$ cat src/rtl/cic_ctrl_pkg.sv
// Shared types and constants for the cic_d rate-change sequencer.
package cic_ctrl_pkg;

  typedef enum logic [1:0] {
    SETTLE = 2'd0,
    RUN    = 2'd1,
    APPLY  = 2'd2
  } cic_rate_state_t;

  localparam int unsigned STAT_DW = 16;

endpackage

$ cat src/rtl/cic_rate_ctrl_sat_counter.sv
// Increment-enable counter that stops at all-ones; used for the optional statistics.
module cic_sat_counter
  import cic_ctrl_pkg::*;
(
  input  logic               clk,
  input  logic               reset,
  input  logic               inc,
  output logic [STAT_DW-1:0] count
);

  always_ff @(posedge clk) begin
    if (reset) begin
      count <= '0;
    end else if (inc && (count != '1)) begin
      count <= count + STAT_DW'(1);
    end
  end

endmodule

$ cat src/rtl/cic_rate_ctrl.sv
// Rate-change sequencer for cic_d: range-checks rate requests, strobes them to the
// decimator and masks its output until the comb transient has flushed.
// Optional statistics counters are built when CIC_RATE_CTRL_STATS_EN is defined.
module cic_rate_ctrl
  import cic_ctrl_pkg::*;
#(
  parameter int unsigned RATE_DW        = 32,
  parameter int unsigned OUT_DW         = 32,
  parameter int unsigned CIC_R          = 10,
  parameter int unsigned CIC_N          = 7,
  parameter int unsigned SETTLE_SAMPLES = CIC_N
) (
  input  logic               clk,
  input  logic               reset,
  input  logic [RATE_DW-1:0] s_axis_req_tdata,
  input  logic               s_axis_req_tvalid,
  output logic               s_axis_req_tready,
  output logic [RATE_DW-1:0] cic_rate_tdata,
  output logic               cic_rate_tvalid,
  input  logic [OUT_DW-1:0]  cic_out_tdata,
  input  logic               cic_out_tvalid,
  output logic [OUT_DW-1:0]  m_axis_out_tdata,
  output logic               m_axis_out_tvalid,
  output logic [RATE_DW-1:0] cur_rate,
  output logic               settling,
  output logic               rate_err
`ifdef CIC_RATE_CTRL_STATS_EN
  ,
  output logic [STAT_DW-1:0] stat_changes,
  output logic [STAT_DW-1:0] stat_rejected,
  output logic [STAT_DW-1:0] stat_dropped
`endif
);

  localparam int unsigned CNT_W = $clog2(SETTLE_SAMPLES + 1);

  if (SETTLE_SAMPLES < 1) begin : g_settle_chk
    $error("cic_rate_ctrl: SETTLE_SAMPLES must be at least 1");
  end

  cic_rate_state_t  state, state_next;
  logic [CNT_W-1:0] count, count_next;
  logic             handshake, in_range, accept, reject, fwd;

  // tready is high exactly in RUN, so a handshake implies the RUN state.
  assign handshake = s_axis_req_tvalid & s_axis_req_tready;
  assign in_range  = (s_axis_req_tdata != '0) && (s_axis_req_tdata <= RATE_DW'(CIC_R));
  assign accept    = handshake & in_range;
  assign reject    = handshake & ~in_range;
  assign fwd       = (state == RUN) & cic_out_tvalid;

  always_ff @(posedge clk) begin
    if (reset) begin
      state <= SETTLE;
      count <= CNT_W'(SETTLE_SAMPLES);
    end else begin
      state <= state_next;
      count <= count_next;
    end
  end

  always_comb begin
    state_next = state;
    count_next = count;
    case (state)
      SETTLE: begin
        if (cic_out_tvalid) begin
          count_next = count - CNT_W'(1);
          if (count == CNT_W'(1)) state_next = RUN;
        end
      end
      RUN: begin
        if (accept) state_next = APPLY;
      end
      APPLY: begin
        state_next = SETTLE;
        count_next = CNT_W'(SETTLE_SAMPLES);
      end
      default: begin
        state_next = SETTLE;
        count_next = CNT_W'(SETTLE_SAMPLES);
      end
    endcase
  end

  // Registered outputs; the rate strobe fires in the APPLY cycle that follows acceptance.
  always_ff @(posedge clk) begin
    if (reset) begin
      s_axis_req_tready <= 1'b0;
      settling          <= 1'b1;
      cic_rate_tdata    <= RATE_DW'(CIC_R);
      cic_rate_tvalid   <= 1'b0;
      cur_rate          <= RATE_DW'(CIC_R);
      rate_err          <= 1'b0;
      m_axis_out_tdata  <= '0;
      m_axis_out_tvalid <= 1'b0;
    end else begin
      s_axis_req_tready <= (state_next == RUN);
      settling          <= (state_next != RUN);
      cic_rate_tvalid   <= accept;
      if (accept) begin
        cic_rate_tdata <= s_axis_req_tdata;
        cur_rate       <= s_axis_req_tdata;
        rate_err       <= 1'b0;
      end else if (reject) begin
        rate_err <= 1'b1;
      end
      m_axis_out_tvalid <= fwd;
      if (fwd) m_axis_out_tdata <= cic_out_tdata;
    end
  end

`ifdef CIC_RATE_CTRL_STATS_EN
  logic drop;
  assign drop = cic_out_tvalid & (state != RUN);

  cic_sat_counter u_stat_changes (
    .clk   (clk),
    .reset (reset),
    .inc   (accept),
    .count (stat_changes)
  );

  cic_sat_counter u_stat_rejected (
    .clk   (clk),
    .reset (reset),
    .inc   (reject),
    .count (stat_rejected)
  );

  cic_sat_counter u_stat_dropped (
    .clk   (clk),
    .reset (reset),
    .inc   (drop),
    .count (stat_dropped)
  );
`endif

endmodule

$ cat config.mk
export PLATFORM = ihp-sg13g2
export DESIGN_NAME = cic_rate_ctrl
export DESIGN_NICKNAME = d
export VERILOG_FILES = /design/src/rtl/cic_ctrl_pkg.sv /design/src/rtl/cic_rate_ctrl_sat_counter.sv /design/src/rtl/cic_rate_ctrl.sv
export SDC_FILE = /design/constraint.sdc
export NUM_CORES = 1
export LEC_CHECK = 0
export ABC_AREA = 1
export BUFFER_PORTS_ARGS = -buffer_cell sg13g2_buf_2
export CAP_MARGIN = 20
export CORE_UTILIZATION = 48
export CTS_CLUSTER_SIZE = 6
export DETAILED_ROUTE_END_ITERATION = 16
export PLACE_DENSITY = 0.92
export SYNTH_ARGS = -nofsm -noshare
export SYNTH_HDL_FRONTEND = slang
export SYNTH_HIERARCHICAL = 1
export SYNTH_SLANG_ARGS = --single-unit
$ cat constraint.sdc
create_clock -name clk -period 1.1 [get_ports clk]
set_input_delay 0.22 -clock clk [delete_from_list [all_inputs] [get_ports clk]]
set_output_delay 0.22 -clock clk [all_outputs]
set_load 0.01 [all_outputs]
==> summary.txt, run 1 <==
Run status
  – Outcome: finished, violations left
  – Failing checks: fanout limit

Synth
  – Post-synthesis xor/xnor area fraction: 0
  – Unique cell type count in the Yosys netlist: 22
  – Compound-Gate Fraction of Synth Area: 0.1086
  – Largest cells by area after synthesis: dfrbpq_1 60%, and3_1 6.0%, o21ai_1 5.5%
  – Cells after Synth: 343
  – Synth Cell Area: just under 6000 µm²
  – Post-synthesis mux area share: 0
  – Avg Inst Size Synth: ~17 µm²
  – Synthesized flop and latch total: 73
  – Top cell type's share of synthesized area: 0.6031
  – Simple logic cell fraction of the synthesized area: 0.1698
  – Register area share after synthesis: 0.6031
  – Area leader, netlist: dfrbpq_1
  – Synthesis Warnings: 3
  – Largest family of logic cells by synthesized area: simple AND/OR/NAND/NOR gates

Layout
  – Post-layout util: 0.6900
  – Post-route insts no fill: roughly 600
  – Ant. Diodes: 0
  – Area growth syn-to-layout: 41.43%
  – Final nets: 658
  – Commonest non-fill, non-tap cells in the layout: 170 x buf_2, 73 x tiehi, 72 x dfrbpq_1
  – Share of cells above drive strength 1: 0.3580
  – Most common cell after layout, fill and taps aside: buf_2

GRT
  – Grt Metal2 use: 0.2289
  – GR Util Metal3: 0.1320
  – Most Used Layer, Global Route: Metal2
  – Grt Metal4 use: 0
  – Total congestion overflow: 0
  – Vias in the first global route: approximately 3k
  – GRT Overall Usage: 0.08729
  – First-pass GRT wire length: between 20000 and 25000 µm
  – Largest net degree at the start of global routing: 17
  – Initial antenna violation count: 0

Die
  – Die width: 146.1 µm
  – Std-Cell Rows: 29
  – Total die area: 21360 µm²
  – Die height: 146.1 µm
  – IO Count: 169
  – Core area: 12150 µm²
  – Starting Density: 0.4878
  – Tap Count: 0

Drt
  – Metal3 WL: between 5000 and 6000 µm
  – Vias/cell: 4.751
  – DRT iter0 DRCs: 138
  – Final WL: 13580 µm
  – Wire per inst: 22.83 µm
  – Detail Route Antenna Nets: 0
  – Vias: roughly 2.8k
  – DRC: 0
  – Wl on Metal2: 7572 µm
  – Metal4 WL: 196 µm
  – Total iterations of the first detailed-routing run: 4

Critical path
  – Crit end category: flip-flop
  – WP data required: 1300 ps
  – Critical R2R Capture: m_axis_out_tdata[20]
  – Critical path fanouts, max: 8
  – Type of origin of the critical path: flip-flop
  – Setup Crit Path Kind: reg2reg
  – Crit path largest cell delay: ~220 ps
  – Reg2reg path depth: 9
  – CP max stage cell: dfrbpq_2
  – Launch point of the worst reg-to-reg path: s_axis_req_tready
  – Worst path cell trace: inv_1 -> nor2_2 -> inv_1 -> nor2_2 -> buf_8 -> buf_8 -> buf_4 -> o21ai_1 -> a21oi_1
  – CP arrival: 1200 ps
  – Register-to-register setup slack: 100 ps

Timing
  – RSZ-0062 raised after global routing: no
  – Final hold vios: 0
  – Pins Over Slew Limit: 0
  – Setup-failing EPs final: 0
  – Slew headroom: 0.9251
  – TNS Setup: 0 ps
  – Peak Freq: 996.2 MHz
  – Worst-Margin Slew: 187.7 ps
  – Fin worst setup slack: 96.22 ps
  – Final Skew: 2.132 ps
  – Pins over their fanout limit: 1
  – Tmin final: ~1000 ps
  – Period utilization: 0.9125

Clocking
  – CTS Hold Bufs: 0
  – Sink Count: 73
  – CTS tree: done
  – Clk Latency, worst-skew pair: between 300 and 400 ps
  – H-tree depth: 4
  – CTS Buffer Depth: 2
  – CTS clk-pin slew, worst paths: ~30 ps
  – CTS buffer count: 17
  – CTS root buffer: buf_4

Placement
  – Port bufs: 168
  – Pre-CTS WS: -42.18 ps
  – Routability congestion estimate: 0.5638
  – Cell Count Post-Placement: 570
  – Final HPWL DP: 11250 µm

Power and ir drop
  – Worst IR Drop VDD: 10.41 mV
  – Cell area power density: 665.5 nW/µm²
  – Leak: 0.2874 µW

Worst hold path
  – WHS Endpoint: m_axis_out_tdata[24]
  – WHS Path Cells: 3
  – Hold Path Class: in2reg
  – Hold path start: cic_out_tdata[24]

Job
  – Max Cap Viol: 0
## worst max-delay path, delay by kind of cell, from the launching register on
kind,cells,cell delay (ps)
compound gates,2,150
buf+inv,5,370
flops,1,220
simple gates,2,130
## cell families after synthesis
group           after synthesis
flops                        73
buf+inv                      93
other cells                   1
simple gates                105
compound gates               71
## per-stage QoR
step / power [µW] / area [µm²] / hold WS, ps
after floorplan: 3695 / 6452 / 295.8
after global placement: 3796 / 7911 / 282.4
after detailed placement: 3803 / 7911 / 289.8
after CTS: 5617 / 8379 / 40.84
after global routing: 5781 / 8386 / 28.33
final: 5581 / 8386 / 54.85
## Yosys cell counts (all sizes together)
cell,number
a21oi,35
and2,1
and3,28
buf,50
dfrbpq,73
inv,43
nand2,19
nand2b,2
nand3,7
nand4,2
nor2,33
nor2b,5
nor3,8
o21ai,36
tiehi,1
## area by class of cell
cell class	count	area, µm²
clock buffer	17	391.9
clock inverter	7	38.10
inverter	43	235.9
sequential	73	3578
timing repair buffer	206	1961
fill	592	3769
tie	73	529.8
multi-input combinational	176	1651
## flip-flops by register name (all words and copies together) (netlist names)
name	count
m_axis_out_tdata	32
m_axis_out_tvalid	1
count	3
state	1
s_axis_req_tready	1
rate_err	1
cur_rate	32
settling	1
cic_rate_tvalid	1
## power breakdown
group	switching [µW]	total (µW)	internal, µW
logic	110	203	93.0
clock network	693	1810	1110
registers	1.94	3570	3570
total	805	5580	4770
## layer usage
layer,vias to the layer above,share of wire
Metal1,1564,-
Metal2,1216,0.56
Metal3,47,0.43
Metal4,0,0.014
Metal5,-,0
## worst max path at each step
stage / start / endpoint / slack [ps] / cells past startpoint
global placement: s_axis_req_tdata[29] / cur_rate[15] / 30 / 10
global route: s_axis_req_tready / m_axis_out_tdata[20] / 10 / 9
finish: s_axis_req_tready / m_axis_out_tdata[20] / 100 / 9
floorplan: s_axis_req_tdata[6] / cur_rate[22] / 220 / 8
CTS: s_axis_req_tready / m_axis_out_tdata[20] / 50 / 9
detailed placement: s_axis_req_tready / m_axis_out_tdata[30] / -40 / 8
## repair_timing
| action | CTS | global route |
|---|---|---|
| gates resized for setup | 2 | 2 |
| pin swaps | 1 | 0 |
| setup buffers | 1 | 0 |
| endpoints found under the setup margin | 10 | 26 |
No activity file was read; power rests on OpenSTA's default activity.
==> inputs of run 2 (changes only) <==
--- a/config.mk
+++ b/config.mk
@@ -11,7 +11,8 @@
 export CORE_UTILIZATION = 48
 export CTS_CLUSTER_SIZE = 6
 export DETAILED_ROUTE_END_ITERATION = 16
-export PLACE_DENSITY = 0.92
+export PLACE_DENSITY = 0.9
+export SKIP_CTS_REPAIR_TIMING = 1
 export SYNTH_ARGS = -nofsm -noshare
 export SYNTH_HDL_FRONTEND = slang
 export SYNTH_HIERARCHICAL = 1
==> summary.txt, run 2 (synthesis results as in run 1) <==
Drt
  – Total iterations of the first detailed-routing run: 4 (unchanged)
  – DRT iter0 DRCs: 136 (-1.4%)
  – Vias: 2882 (+1.9%)
  – DRC: 0 (unchanged)
  – Vias/cell: 4.803 (+1.1%)
  – Wire per inst: 22.33 µm (-2.2%)
  – Detail Route Antenna Nets: 0 (unchanged)
  – Final WL: 13400 µm (-1.4%)

Timing
  – RSZ-0062 raised after global routing: yes
  – Slew headroom: 0.9138 (-0.01133)
  – Final hold vios: 0 (unchanged)
  – Final Skew: 3.137 ps (+1.004 ps)
  – Period utilization: 0.9301 (+0.01757)
  – Setup-failing EPs final: 0 (unchanged)
  – Pins over their fanout limit: 1 (unchanged)
  – Pins Over Slew Limit: 0 (unchanged)
  – Peak Freq: 977.4 MHz (-1.9%)
  – Tmin final: 1023 ps (+19.33 ps)
  – Worst-Margin Slew: 216.2 ps (+28.42 ps)

Die
  – Std-Cell Rows: 29 (unchanged)
  – Tap Count: 0 (unchanged)
  – Die height: 146.1 µm (unchanged)
  – IO Count: 169 (unchanged)
  – Total die area: 21360 µm² (unchanged)
  – Starting Density: 0.4878 (unchanged)
  – Core area: 12150 µm² (unchanged)
  – Die width: 146.1 µm (unchanged)

Placement
  – Cell Count Post-Placement: 574 (+0.70%)
  – Routability congestion estimate: 0.5765 (+2.3%)
  – Final HPWL DP: 11280 µm (+0.24%)
  – Port bufs: 168 (unchanged)
  – Placed cell area: 7884 µm² (-0.34%)

Power and ir drop
  – Leak: 0.2935 µW (+2.1%)
  – Cell area power density: 667.6 nW/µm² (+0.32%)
  – Worst IR Drop VDD: 9.497 mV (-8.8%)

Critical path
  – WP data required: 1300 ps (about the same)
  – Critical path fanouts, max: 8 (unchanged)
  – Type of origin of the critical path: flip-flop
  – Crit end category: flip-flop
  – CP arrival: 1220 ps (+20 ps)
  – Setup Crit Path Kind: reg2reg

Run status
  – Failing checks: fanout limit
  – Outcome: finished, violations left

Clocking
  – Sink Count: 73 (unchanged)
  – CTS clk-pin slew, worst paths: 30 ps (about the same)
  – CTS root buffer: buf_4
  – CTS buffer count: 17 (unchanged)
  – Clk Latency, worst-skew pair: 320 ps (about the same)
  – CTS tree: done
  – H-tree depth: 4 (unchanged)
  – CTS Buffer Depth: 2 (unchanged)

Layout
  – Regs by FF count: cur_rate: 32 flops, m_axis_out_tdata: 32 flops, count: 3 flops
  – Most common cell after layout, fill and taps aside: buf_2
  – Ant. Diodes: 0 (unchanged)
  – Area growth syn-to-layout: 41.10%
  – Commonest non-fill, non-tap cells in the layout: 174 x buf_2, 73 x tiehi, 71 x dfrbpq_1
  – Number of fill cells in the layout: 580 (-2.0%)
  – Share of cells above drive strength 1: 0.3567 (-0.001317)
  – Post-route insts no fill: 600 (+0.84%)
  – Post-route cell area: 8366 µm² (-0.24%)
  – Final nets: 663 (+0.76%)

GRT
  – Total congestion overflow: 0 (unchanged)
  – Largest net degree at the start of global routing: 17 (unchanged)
  – Initial antenna violation count: 0 (unchanged)
  – First-pass GRT wire length: 20380 µm (-1.7%)
  – Vias in the first global route: 2963 (-0.90%)
  – GRT Overall Usage: 0.08547 (-0.001824)

Worst hold path
  – Hold Path Class: in2reg

Job
  – Max Cap Viol: 0 (unchanged)
run 2: cell count changes in the layout (fill, tap and decap cells not counted):
| cell | change |
|---|---|
| buf_1 | +7 |
| buf_2 | +4 |
| buf_4 | -3 |
| buf_8 | -3 |
| dfrbpq_1 | -1 |
| dfrbpq_2 | +1 |
| inv_1 | -1 |
| inv_2 | +1 |
| nand2_1 | -1 |
| nand2_2 | +1 |
run 2: through the flow:
step                      power [µW]    util  setup slack (ps)  hold WS, ps  setup TNS, ps
after detailed placement        3803  0.6486            -30.75        283.8         -448.2
after global placement          3795  0.6474           -0.1832        283.5        -0.2167
after floorplan                 3695       -             216.5        295.8              0
after global routing            5758  0.6883            -25.23        37.96         -55.04
final                           5585  0.6883             76.89        58.36              0
after CTS                       5621  0.6840            -63.79        45.81         -163.5
run 2: area by class of cell:
class | count | area, µm² | share of cell area
sequential | 73 | 3580 | 0.4279
timing repair buffer | 211 | 1934 | 0.2312
multi-input combinational | 176 | 1655 | 0.1978
tie | 73 | 529.8 | 0.06333
clock buffer | 17 | 391.9 | 0.04684
inverter | 43 | 237.7 | 0.02841
clock inverter | 7 | 38.10 | 0.004554
run 2: final timing paths:
kind / start / end / slack [ps] / depth (start not counted)
worst max-delay path: s_axis_req_tready / m_axis_out_tdata[6] / 80 / 8
worst min-delay path: cic_out_tdata[13] / m_axis_out_tdata[13] / 60 / 3
worst max register to register: s_axis_req_tready / m_axis_out_tdata[6] / 80 / 8
worst min register to register: cur_rate[22] / cur_rate[22] / 290 / 1
run 2: layer usage:
layer	wire [µm]	track usage
Metal2	7497	0.2244
Metal3	5685	0.1291
Metal4	217	0
Metal5	0	0
run 2: report_power, final:
part	switching, µW	total (µW)	internal, µW
clock network	698	1810	1110
registers	1.99	3570	3570
logic	110	203	93.3
run 2: worst max-delay path, cell delays in order, from the launching register on:
cell and delay (ps):
dfrbpq_2 200, inv_1 40, nor2_2 60, inv_2 40, nor2_2 110, buf_4 150, buf_1 120, o21ai_1 90
a21oi_1 90
==> inputs of run 3 (changes only) <==
--- a/config.mk
+++ b/config.mk
@@ -12,6 +12,7 @@
 export CTS_CLUSTER_SIZE = 6
 export DETAILED_ROUTE_END_ITERATION = 16
 export PLACE_DENSITY = 0.9
+export RECOVER_POWER = 50
 export SKIP_CTS_REPAIR_TIMING = 1
 export SYNTH_ARGS = -nofsm -noshare
 export SYNTH_HDL_FRONTEND = slang
==> summary.txt, run 3 (synthesis results as in run 1) <==
GRT
  – Largest net degree at the start of global routing: 17 (unchanged)
  – GRT Overall Usage: 0.08547 (unchanged)
  – Initial antenna violation count: 0 (unchanged)
  – First-pass GRT wire length: 20380 µm (unchanged)
  – Total congestion overflow: 0 (unchanged)
  – Vias in the first global route: 2963 (unchanged)

Timing
  – Slew headroom: 0.9129 (about the same)
  – Pins Over Slew Limit: 0 (unchanged)
  – Final hold vios: 0 (unchanged)
  – Peak Freq: 965.1 MHz (-1.3%)
  – RSZ-0062 raised after global routing: yes
  – Period utilization: 0.9419 (+0.01183)
  – Final Skew: 3.062 ps (-0.07474 ps)
  – Worst-Margin Slew: 218.3 ps (+2.125 ps)
  – Pins over their fanout limit: 1 (unchanged)
  – Tmin final: 1036 ps (+13.01 ps)
  – Final hold slack: 57.68 ps (-0.6820 ps)
  – Setup-failing EPs final: 0 (unchanged)

Critical path
  – Type of origin of the critical path: flip-flop
  – WP data required: 1300 ps (about the same)
  – CP arrival: 1230 ps (about the same)
  – Crit end category: flip-flop
  – Setup Crit Path Kind: reg2reg
  – Critical path fanouts, max: 8 (unchanged)

Layout
  – Commonest non-fill, non-tap cells in the layout: 110 x buf_1, 94 x buf_2, 73 x tiehi
  – Post-route cell area: 8214 µm² (-1.8%)
  – Ant. Diodes: 0 (unchanged)
  – Final nets: 663 (unchanged)
  – Most common cell after layout, fill and taps aside: buf_1
  – Number of fill cells in the layout: 626 (+7.9%)
  – Share of cells above drive strength 1: 0.2217 (-0.1350)
  – Area growth syn-to-layout: 38.53%
  – Regs by FF count: cur_rate: 32 flops, m_axis_out_tdata: 32 flops, count: 3 flops

Drt
  – Metal4 WL: 360 µm (+66%)
  – DRC: 0 (unchanged)
  – Vias: 2906 (+0.83%)
  – Metal3 WL: 5719 µm (+0.60%)
  – Wl on Metal2: 7287 µm (-2.8%)
  – DRT iter0 DRCs: 148 (+8.8%)
  – Wire per inst: 22.28 µm (-0.23%)
  – Total iterations of the first detailed-routing run: 5 (+1)
  – Detail Route Antenna Nets: 0 (unchanged)
  – Highest Signal Layer: Metal4
  – Final WL: 13370 µm (-0.23%)
  – Vias/cell: 4.843 (+0.83%)

Worst hold path
  – Hold Path Class: in2reg

Clocking
  – CTS root buffer: buf_4
  – H-tree depth: 4 (unchanged)
  – Clk Latency, worst-skew pair: 320 ps (about the same)
  – CTS tree: done
  – Sink Count: 73 (unchanged)
  – CTS Buffer Depth: 2 (unchanged)
  – CTS buffer count: 17 (unchanged)
  – CTS clk-pin slew, worst paths: 30 ps (about the same)

Job
  – Max Cap Viol: 0 (unchanged)

Power and ir drop
  – Cell area power density: 679.3 nW/µm² (+1.7%)
  – Leak: 0.2916 µW (-0.64%)
  – Worst IR Drop VDD: 9.495 mV (about the same)

Placement
  – Placed cell area: 7884 µm² (unchanged)
  – Port bufs: 168 (unchanged)
  – Routability congestion estimate: 0.5765 (unchanged)
  – Final HPWL DP: 11280 µm (unchanged)

Run status
  – Failing checks: fanout limit
  – Outcome: finished, violations left

Die
  – Die height: 146.1 µm (unchanged)
  – Starting Density: 0.4878 (unchanged)
  – Std-Cell Rows: 29 (unchanged)
  – Die width: 146.1 µm (unchanged)
  – Tap Count: 0 (unchanged)
  – Core area: 12150 µm² (unchanged)
  – IO Count: 169 (unchanged)
  – Total die area: 21360 µm² (unchanged)
-- run 3: cell count changes in the layout (fill, tap and decap cells not counted) --
| cell | before | now |
|---|---|---|
| buf_1 | 30 | 110 |
| nor3_1 | 7 | 8 |
| buf_2 | 174 | 94 |
| nor3_2 | 1 | 0 |
-- run 3: layout make-up --
cell class	instances	area, µm²	area share
multi-input cells	176	1647	0.2006
clock buffers	17	391.9	0.04771
repair buffers	211	1789	0.2178
clock inverters	7	38.10	0.004639
tie cells	73	529.8	0.06450
flip-flops and latches	73	3580	0.4358
inverters	43	237.7	0.02894
-- run 3: where the power goes --
part	switching [µW]	internal [µW]
Clock	692	1110
Combinational	110	93.2
Sequential	1.95	3570
Total	804	4780
-- run 3: stage by stage --
| stage | util | power, µW | setup WS, ps | TNS (ps) | std cells |
|---|---|---|---|---|---|
| 5_1_grt | 0.6758 | 5758 | -25.23 | -55.04 | 600 |
| 6_report | 0.6758 | 5579 | 63.88 | 0 | 600 |
| 4_1_cts | 0.6840 | 5621 | -63.79 | -163.5 | 598 |
| 2_1_floorplan | - | 3695 | 216.5 | 0 | 415 |
| 3_5_place_dp | 0.6486 | 3803 | -30.75 | -448.2 | 574 |
| 3_3_place_gp | 0.6474 | 3795 | -0.1832 | -0.2167 | 572 |
-- run 3: path summary, 6_finish.rpt --
| kind | start | endpoint | slack [ps] | depth (start not counted) |
|---|---|---|---|---|
| max reg2reg | s_axis_req_tready | m_axis_out_tdata[6] | 60 | 8 |
| min reg2reg | cur_rate[26] | cur_rate[26] | 290 | 1 |
| min | cic_out_tdata[9] | m_axis_out_tdata[9] | 60 | 3 |
| max | s_axis_req_tready | m_axis_out_tdata[6] | 60 | 8 |
-- run 3: routing by layer --
metal   vias up  track usage
Metal1     1576            -
Metal2     1263       0.2244
Metal3       67       0.1291
Metal4        0            0
Metal5        -            0
-- run 3: critical path, cell delays in order, from the launching register on --
cell	delay, ps
dfrbpq_2	200
inv_1	40
nor2_2	60
inv_2	40
nor2_2	110
buf_4	150
buf_1	120
o21ai_1	90
a21oi_1	90
